<file path="src/rtl/unquote_rx.sv">
// Hex-quote receiver: folds pairs of ASCII hex characters into bytes.
// One byte of buffering; err pulses on bad characters, err_count saturates.
module unquote_rx #(
  parameter bit SKIP_WS = 1'b1
) (
  input  logic       clk,
  input  logic       rst,
  input  logic [1:8] a_data,
  input  logic       a_send,
  output logic       a_busy,
  output logic [1:8] b_data,
  output logic       b_send,
  input  logic       b_busy,
  output logic       err,
  output logic [1:8] err_count
);

  typedef enum logic [1:0] {
    HI  = 2'd0,
    LO  = 2'd1,
    OUT = 2'd2
  } state_t;

  state_t     state;
  logic [1:4] hi_nib;
  logic       ch_ok;
  logic [3:0] ch_nib;
  logic       ch_ws;
  logic [7:0] ch;

  assign ch = a_data;

  always_comb begin
    ch_ok  = 1'b0;
    ch_nib = 4'h0;
    unique case (1'b1)
      (ch >= 8'h30 && ch <= 8'h39): begin
        ch_ok  = 1'b1;
        ch_nib = ch[3:0];
      end
      (ch >= 8'h41 && ch <= 8'h46),
      (ch >= 8'h61 && ch <= 8'h66): begin
        ch_ok  = 1'b1;
        ch_nib = ch[3:0] + 4'd9;
      end
      default: ch_ok = 1'b0;
    endcase
  end

  assign ch_ws = (ch == 8'h20) || (ch == 8'h09) ||
                 (ch == 8'h0A) || (ch == 8'h0D);

  always_ff @(posedge clk) begin
    if (rst) begin
      state     <= HI;
      hi_nib    <= '0;
      a_busy    <= 1'b0;
      b_send    <= 1'b0;
      b_data    <= '0;
      err       <= 1'b0;
      err_count <= '0;
    end else begin
      err <= 1'b0;
      if (err && err_count != 8'hFF)
        err_count <= err_count + 8'd1;
      case (state)
        HI: begin
          if (a_send) begin
            if (ch_ok) begin
              hi_nib <= ch_nib;
              state  <= LO;
            end else if (!(SKIP_WS && ch_ws)) begin
              err <= 1'b1;
            end
          end
        end
        LO: begin
          if (a_send) begin
            if (ch_ok) begin
              b_data <= {hi_nib, ch_nib};
              b_send <= 1'b1;
              a_busy <= 1'b1;
              state  <= OUT;
            end else begin
              err    <= 1'b1;
              hi_nib <= '0;
              state  <= HI;
            end
          end
        end
        OUT: begin
          if (!b_busy) begin
            b_send <= 1'b0;
            a_busy <= 1'b0;
            state  <= HI;
          end
        end
        default: state <= HI;
      endcase
    end
  end

endmodule
</file>
<file path="config.mk">
export PLATFORM = ihp-sg13g2
export DESIGN_NAME = unquote_rx
export DESIGN_NICKNAME = d
export VERILOG_FILES = /design/src/rtl/unquote_rx.sv
export SDC_FILE = /design/constraint.sdc
export NUM_CORES = 1
export LEC_CHECK = 0
export BUFFER_PORTS_ARGS = -buffer_cell sg13g2_buf_2
export CAP_MARGIN = 10
export CORE_MARGIN = 17
export CORE_UTILIZATION = 55
export CTS_CLUSTER_SIZE = 8
export DETAILED_ROUTE_END_ITERATION = 8
export HOLD_SLACK_MARGIN = 0.05
export PLACE_DENSITY = 0.82
export SYNTH_ARGS = -nofsm -noshare
export SYNTH_HDL_FRONTEND = slang
export SYNTH_SLANG_ARGS = --single-unit
</file>
<file path="constraint.sdc">
create_clock -name clk -period 1.3 [get_ports clk]
set_input_delay 0 -clock clk [delete_from_list [all_inputs] [get_ports clk]]
set_output_delay 0 -clock clk [all_outputs]
set_load 0.03 [all_outputs]
</file>
* Word level (Yosys, flattened, before mapping)
Index checks and enable logic that the tools add are counted.
** Cells by class
- Add/subtract/negate cells :: 2
- Bitwise logic cells :: 0
- Order comparisons :: 6
- Reduce and logical (&&, ||, !) cells :: 16
- Multiplexer cells :: 23
- Eq/ne operators :: 13
- Shift operators :: 0
- Multipliers :: 0
- Div/mod/pow operators :: 0
** Operators by type and width (number)
- 8-bit by 4-bit == test with 1-bit output, second input constant :: 3
- 8-bit by 7-bit >= comparator with 1-bit output, second input constant :: 2
- 8-bit by 7-bit less-or-equal comparator with 1-bit output, second input constant :: 2
- 4-bit 2-to-1 mux :: 4
- 4-bit one-hot mux with 2 select lines :: 2
- 2-bit != test, second input constant :: 6
- 2-bit 2-to-1 mux :: 5
- 1-bit 2-to-1 mux :: 9
- 8-bit by 1-bit adder with 8-bit output, second input constant :: 1
- 8-bit by 6-bit == test with 1-bit output, second input constant :: 1
- 8-bit by 6-bit >= comparator with 1-bit output, second input constant :: 1
- 8-bit by 6-bit less-or-equal comparator with 1-bit output, second input constant :: 1
- 8-bit != test, second input constant :: 1
- 4-bit AND reduction :: 2
- 2-bit one-hot mux with 3 select lines :: 1
- 5-bit AND reduction :: 1
- 4-bit adder, second input constant :: 1
- 1-bit logical AND :: 4
- 1-bit one-hot mux with 2 select lines :: 2
- 2-bit nonzero test :: 2
- 1-bit logical OR :: 3
- 3-bit AND reduction :: 1
- 3-bit OR reduction :: 1
- 2-bit by 1-bit == test with 1-bit output, second input constant :: 1
- other kinds (3) :: 3
** Word-level totals
- ROM bits :: 0
- Bits in latches :: 0
- Bits in registers :: 24
- Word-level logic and storage cells :: 66
- Bits of input ports :: 12
- Output and inout bits :: 19
- Memory bits (writable) :: 0
- Memories kept :: 0

* Depth between registers and ports, before layout
Gate-level depths: netlist of the first run.
- Depth in word-level cells :: 8
- Depth in mapped cells :: 7

* Worst setup path after synthesis of the first run
No wires, ideal clock.
- Path kind :: register -> register
- From :: register err_count[7] in the netlist's numbering
- To :: register err_count[2] in the netlist's numbering
- Stages on the path, launching flop included :: 6
- Setup slack :: 192 ps
- Path buffers :: 0
- Data required time :: 1184 ps
- Arrival time :: 991 ps
- Library setup time :: 116 ps
- Cell sequence :: dfrbpq_1 nand4_1 nor2_1 nand3_1 mux2_1 and2_1
** On the way
- Cells in the longest elaborated chain, start to end :: 2
- Elaborated cells on any way between the ends :: 3
- Classes of those cells :: add/sub (1); eq/ne (1); reduce/logical (1)
** RTL lines
- start, declared :: line 15 : output logic [1:8] err_count
- start signal, assigned :: line 65 : err_count <= err_count + 8'd1;
- branches (longest 2 deep; another with 8-bit by 1-bit adder with 8-bit output)
Several ways; the timed one is not identified.
A chain may end at the register's enable or synchronous reset.

* Final worst setup path of the first run
Same ends and word-level chain as after synthesis.

==> results of run 1 <==
critical path, stage by stage (launching register included):
cell	delay (ps)
dfrbpq_1	250
nand4_1	220
nor2_1	240
nand3_1	140
mux2_1	150
and2_1	90
where the power goes:
group	internal, mW	switching, mW
Clock	0.0771	0.147
Sequential	1.00	0.00557
Combinational	0.0378	0.0621
Total	1.11	0.215
stage by stage:
step | utilization | power, mW
3_3_place_gp | 0.683 | 1.11
4_1_cts | 0.708 | 1.34
2_1_floorplan | - | 1.08
3_5_place_dp | 0.683 | 1.12
5_1_grt | 0.710 | 1.38
6_report | 0.710 | 1.33
cell type report:
type / count / area (um2) / share of cell area
Clock buffer: 5 / 45.4 / 0.0149
Inverter: 9 / 49.0 / 0.0161
Multi-Input combinational cell: 118 / 1190 / 0.391
Sequential cell: 24 / 1180 / 0.386
Tie cell: 24 / 174 / 0.0572
Timing Repair Buffer: 44 / 410 / 0.135
metal layers:
metal | up-vias | track usage
Metal5 | - | 0
Metal4 | 0 | 0.00189
Metal3 | 40 | 0.0881
Metal2 | 555 | 0.182
Metal1 | 682 | -
path summary, 6_finish.rpt:
| check | start | end | cells after the start | slack (ps) |
|---|---|---|---|---|
| max | err_count[7]$_SDFFE_PP0P_ | err_count[2]$_SDFFE_PP0P_ | 5 | 110 |
| min | a_data[6] | b_data[6]$_SDFFE_PP0P_ | 3 | 110 |
| max reg2reg | err_count[7]$_SDFFE_PP0P_ | err_count[2]$_SDFFE_PP0P_ | 5 | 110 |
| min reg2reg | hi_nib[3]$_SDFFE_PP0P_ | b_data[3]$_SDFFE_PP0P_ | 2 | 310 |
cells in the final DEF (no fill, tap or decap):
cell type       n
nor2_2          1
dfrbpq_1       24
nor2b_1         5
nand2b_1       10
or3_1           4
nor2_1          9
and2_1          1
nand3b_1        1
o21ai_1        15
nor2b_2         1
buf_1          10
mux2_1          3
a21oi_2         8
nor4_1          1
nand2_2         6
nand3_1        11
buf_2          35
nor3_1          3
xnor2_1         2
nand4_1         9
and4_1          4
nand2_1        12
tiehi          24
a21oi_1        11
a22oi_1         1
dlygate4sd3_1   4
inv_1           9
synthesized netlist by cell type (all sizes together):
master / instances
nand3: 11
inv: 9
nor2: 10
nand4: 9
and2: 1
tiehi: 1
buf: 5
a21oi: 19
mux2: 3
or3: 4
nand3b: 1
dfrbpq: 24
nor2b: 6
a22oi: 1
nand2: 18
o21ai: 15
nand2b: 10
and4: 4
nor4: 1
nor3: 3
xnor2: 2
registers in the layout (all words and copies together) (netlist names):
register   flops
err_count      8
b_send         1
err            1
b_data         8
state          2
hi_nib         4
timing repair:
item	CTS	global route
setup buffers	0	1
hold endpoints to repair	6	0
hold buffers	4	0
endpoints found under the setup margin	0	1
resized for setup	0	0
cells by family after synthesis:
group | after synthesis | synth area share
multiplexers | 3 | 0.0219
AND/OR/NAND/NOR | 78 | 0.299
buffers and inverters | 14 | 0.0473
AO/OA/AOI/OAI | 35 | 0.146
flip-flops | 24 | 0.472
XOR/XNOR | 2 | 0.0117
other | 1 | 0.00291
==> flow_summary.toml, run 1 <==
[status]
outcome = "completed"

[clock_tree]
clock_path_buffers = 2
clk_latency_ps = 200
cts_buffers = 5
cts_root_buf = "buf_2"
cts.sinks = 24
cts_tree = "done"
cts.htree.levels = 2
clkTransAtPathRegs_ps = 70

[synth]
yosysSeqAreaShare = 0.472
synth_seq_cells = 24
synth.top_cells.by_area = "dfrbpq_1 (47%), o21ai_1 (5.5%), a21oi_2 (4.7%)"
syn-instance-count = 157
synth_area_leader_cell = "dfrbpq_1"
syn-cell-area_um2 = 2490
synth_cell_types = 26
synthDominantCellAreaShare = 0.472
avgSynthCellArea_um2 = 15.9
yosys_warnings = 1

[timing]
holdWs_ps = 112
worst_pin_slew_ps = 226
fanout_violations = 0
fmax_mhz = 837
slew_violations = 0
relSlewSlack = 0.910
fin_setup_tns_ps = 0
setup_slack_ps = 106
fin_crit_sh = 0.919
setup_viol = 0
fin_skew_ps = 0.717
post-route-min-period_ps = 1190
hold_viol_final = 0
grt_setup_unrepaired = "no"

[routing]
avgViaCountPerCell = 5.70
wl_metal2_mm = 2.50
routed_wl_mm = 4.40
route.detailed.drc = 0
metal4_length_um = 171
wire_per_inst_um = 19.6
ant_nets = 0
via_count = 1277
drtIter0Drc = 66
top_layer = "Metal4"
drt-pass1-iter-count = 4
route.metal3.wl_mm = 1.73

[grt]
grt_pass1_wl_mm = 7.48
first_global_vias = 1257
overflow = 0
antenna_found_initial = 0
grt_usage = 0.0647
grt_max_degree = 9

[floorplanning]
tap_cells = 0
fp.dieH_um = 101
die_w_um = 101
die_area_um2 = 10300
core_area_um2 = 4290
num_io_pins = 31
initial_core_util = 0.581
rows = 17

[place]
portBuffers = 30
place_inst = 214
post-place-ws_ps = 130
post_dp_cell_area_um2 = 2930
place_congestion = 0.493
hpwlAfterDp_mm = 3.50

[pwr]
p_per_area_nw_per_um2 = 437
vdd_drop_max_uv = 3200
power.leakage_nw = 89.2

[job]
drv_cap = 0

[worst_setup_path]
endpoint_kind = "flop"
crit_type = "flop to flop"
crit_path_start_kind = "flop"
cp_max_fo = 5
cp_data_arrival_time_ps = 1280
required_ps = 1390

[cells_and_area]
final_cell_count_no_fill = 224
n_fill_cell = 217
diodes = 0
area_delta_synth_final_pct = 22.2
drive_above_1_share = 0.228
design_area_um2 = 3040
nets = 238

[worst_hold_path]
hold_path.class = "input port to flop"
(Power assumes the default switching activity.)
==> inputs of run 2 (changes only) <==
RECOVER_POWER = 100   (was default)
==> run 2 against run 1 <==
  * Total power barely moved
  * Clock skew is 0.91 ps higher
  * Highest routed layer is now Metal5
  * Via count down 0.16%
==> flow_summary.toml, run 2 (same netlist as run 1, synthesis figures left out) <==
[timing]
post-route-min-period_ps = 1180
fin_crit_sh = 0.909
hold_viol_final = 0
fanout_violations = 0
fmax_mhz = 846
fin_setup_tns_ps = 0
worst_pin_slew_ps = 221
fin_skew_ps = 1.62
setup_viol = 0
holdWs_ps = 113
setup_slack_ps = 118
grt_setup_unrepaired = "no"
slew_violations = 0
relSlewSlack = 0.912

[cells_and_area]
design_area_um2 = 3000
final_common_cell = "buf_1"
top_regs = "b_data (8), err_count (8), hi_nib (4)"
diodes = 0
drive_above_1_share = 0.129
nets = 238
final_cell_mix = "buf_1 (30), dfrbpq_1 (24), tiehi (24)"
final_cell_count_no_fill = 224
area_delta_synth_final_pct = 20.5

[floorplanning]
die_w_um = 101
core_area_um2 = 4290
rows = 17
num_io_pins = 31
tap_cells = 0
initial_core_util = 0.581
die_area_um2 = 10300
fp.dieH_um = 101

[clock_tree]
cts_root_buf = "buf_2"
cts_buffers = 5
cts.htree.levels = 2
clock_path_buffers = 2
clkTransAtPathRegs_ps = 70
clk_latency_ps = 200
cts.sinks = 24
post_cts_resized = 0
cts_tree = "done"

[worst_setup_path]
reg2reg_to = "err_count[2]$_SDFFE_PP0P_"
r2r_start = "err_count[7]$_SDFFE_PP0P_"
endpoint_kind = "flop"
cp_max_fo = 5
crit_path_start_kind = "flop"
crit_type = "flop to flop"
required_ps = 1390
cp_data_arrival_time_ps = 1270
reg2reg_depth = 5
reg2reg_slack_ps = 120

[routing]
routed_wl_mm = 4.38
drtIter0Drc = 95
via_count = 1275
drt-pass1-iter-count = 4
wire_per_inst_um = 19.5
route.detailed.drc = 0
avgViaCountPerCell = 5.69
ant_nets = 0

[worst_hold_path]
min_from = "a_data[6]"
worstHoldEndpoint = "b_data[6]$_SDFFE_PP0P_"
hold_path.class = "input port to flop"
whs_path_depth = 3

[pwr]
vdd_drop_max_uv = 2520
p_per_area_nw_per_um2 = 443
power.leakage_nw = 89.8

[grt]
grt_usage = 0.0647
grt_pass1_wl_mm = 7.48
grt_max_degree = 9
antenna_found_initial = 0
first_global_vias = 1257
overflow = 0

[place]
place_congestion = 0.493
post-place-ws_ps = 130
place_inst = 214
post_dp_cell_area_um2 = 2930
hpwlAfterDp_mm = 3.50
portBuffers = 30

[status]
outcome = "completed"

[job]
drv_cap = 0
run 2: changes by cell type in the layout (fill, tap and decap cells not counted):
| cell | previous run | this run |
|---|---|---|
| nand2_1 | 12 | 14 |
| buf_2 | 35 | 15 |
| nand2_2 | 6 | 4 |
| buf_1 | 10 | 30 |
run 2: through the flow:
stage	utilization	power, mW
3_3_place_gp	0.683	1.11
5_1_grt	0.700	1.38
4_1_cts	0.708	1.34
6_report	0.700	1.33
2_1_floorplan	-	1.08
3_5_place_dp	0.683	1.12
run 2: layer usage:
layer / wire length, um / track usage
Metal3: 1700 / 0.0881
Metal5: 5 / 0
Metal4: 158 / 0.00189
Metal2: 2520 / 0.182
run 2: how the worst max path moves through the flow:
stage | startpoint | slack [ps] | cells after the start | end
global route | a_data[6] | 20 | 8 | b_send$_SDFFE_PP0P_
floorplan | err_count[7]$_SDFFE_PP0P_ | 190 | 5 | err_count[2]$_SDFFE_PP0P_
finish | err_count[7]$_SDFFE_PP0P_ | 120 | 5 | err_count[2]$_SDFFE_PP0P_
detailed placement | err_count[7]$_SDFFE_PP0P_ | 130 | 5 | err_count[2]$_SDFFE_PP0P_
CTS | err_count[7]$_SDFFE_PP0P_ | 110 | 5 | err_count[2]$_SDFFE_PP0P_
global placement | a_data[6] | 230 | 7 | b_data[3]$_SDFFE_PP0P_
run 2: what timing repair did:
action	in CTS	in global routing
endpoints found under the setup margin	0	1
endpoints found under the hold margin	6	0
hold buffers	4	0
setup buffers	0	1
run 2: worst max-delay path, cell delays in order, from the launching register on:
cell and delay [ps]:
dfrbpq_1 250, nand4_1 210, nor2_1 230, nand3_1 140
mux2_1 150, and2_1 90
run 2: layout make-up:
| class | count | area, um2 |
|---|---|---|
| Tie cell | 24 | 174 |
| Fill cell | 225 | 1290 |
| Timing Repair Buffer | 44 | 374 |
| Sequential cell | 24 | 1180 |
| Clock buffer | 5 | 45.4 |
| Inverter | 9 | 49.0 |
| Multi-Input combinational cell | 118 | 1180 |
run 2: report_power, final:
group	internal [mW]	total, mW	switching, mW
combinational	0.0362	0.0982	0.0619
sequential	0.999	1.00	0.00543
clock	0.0772	0.227	0.149
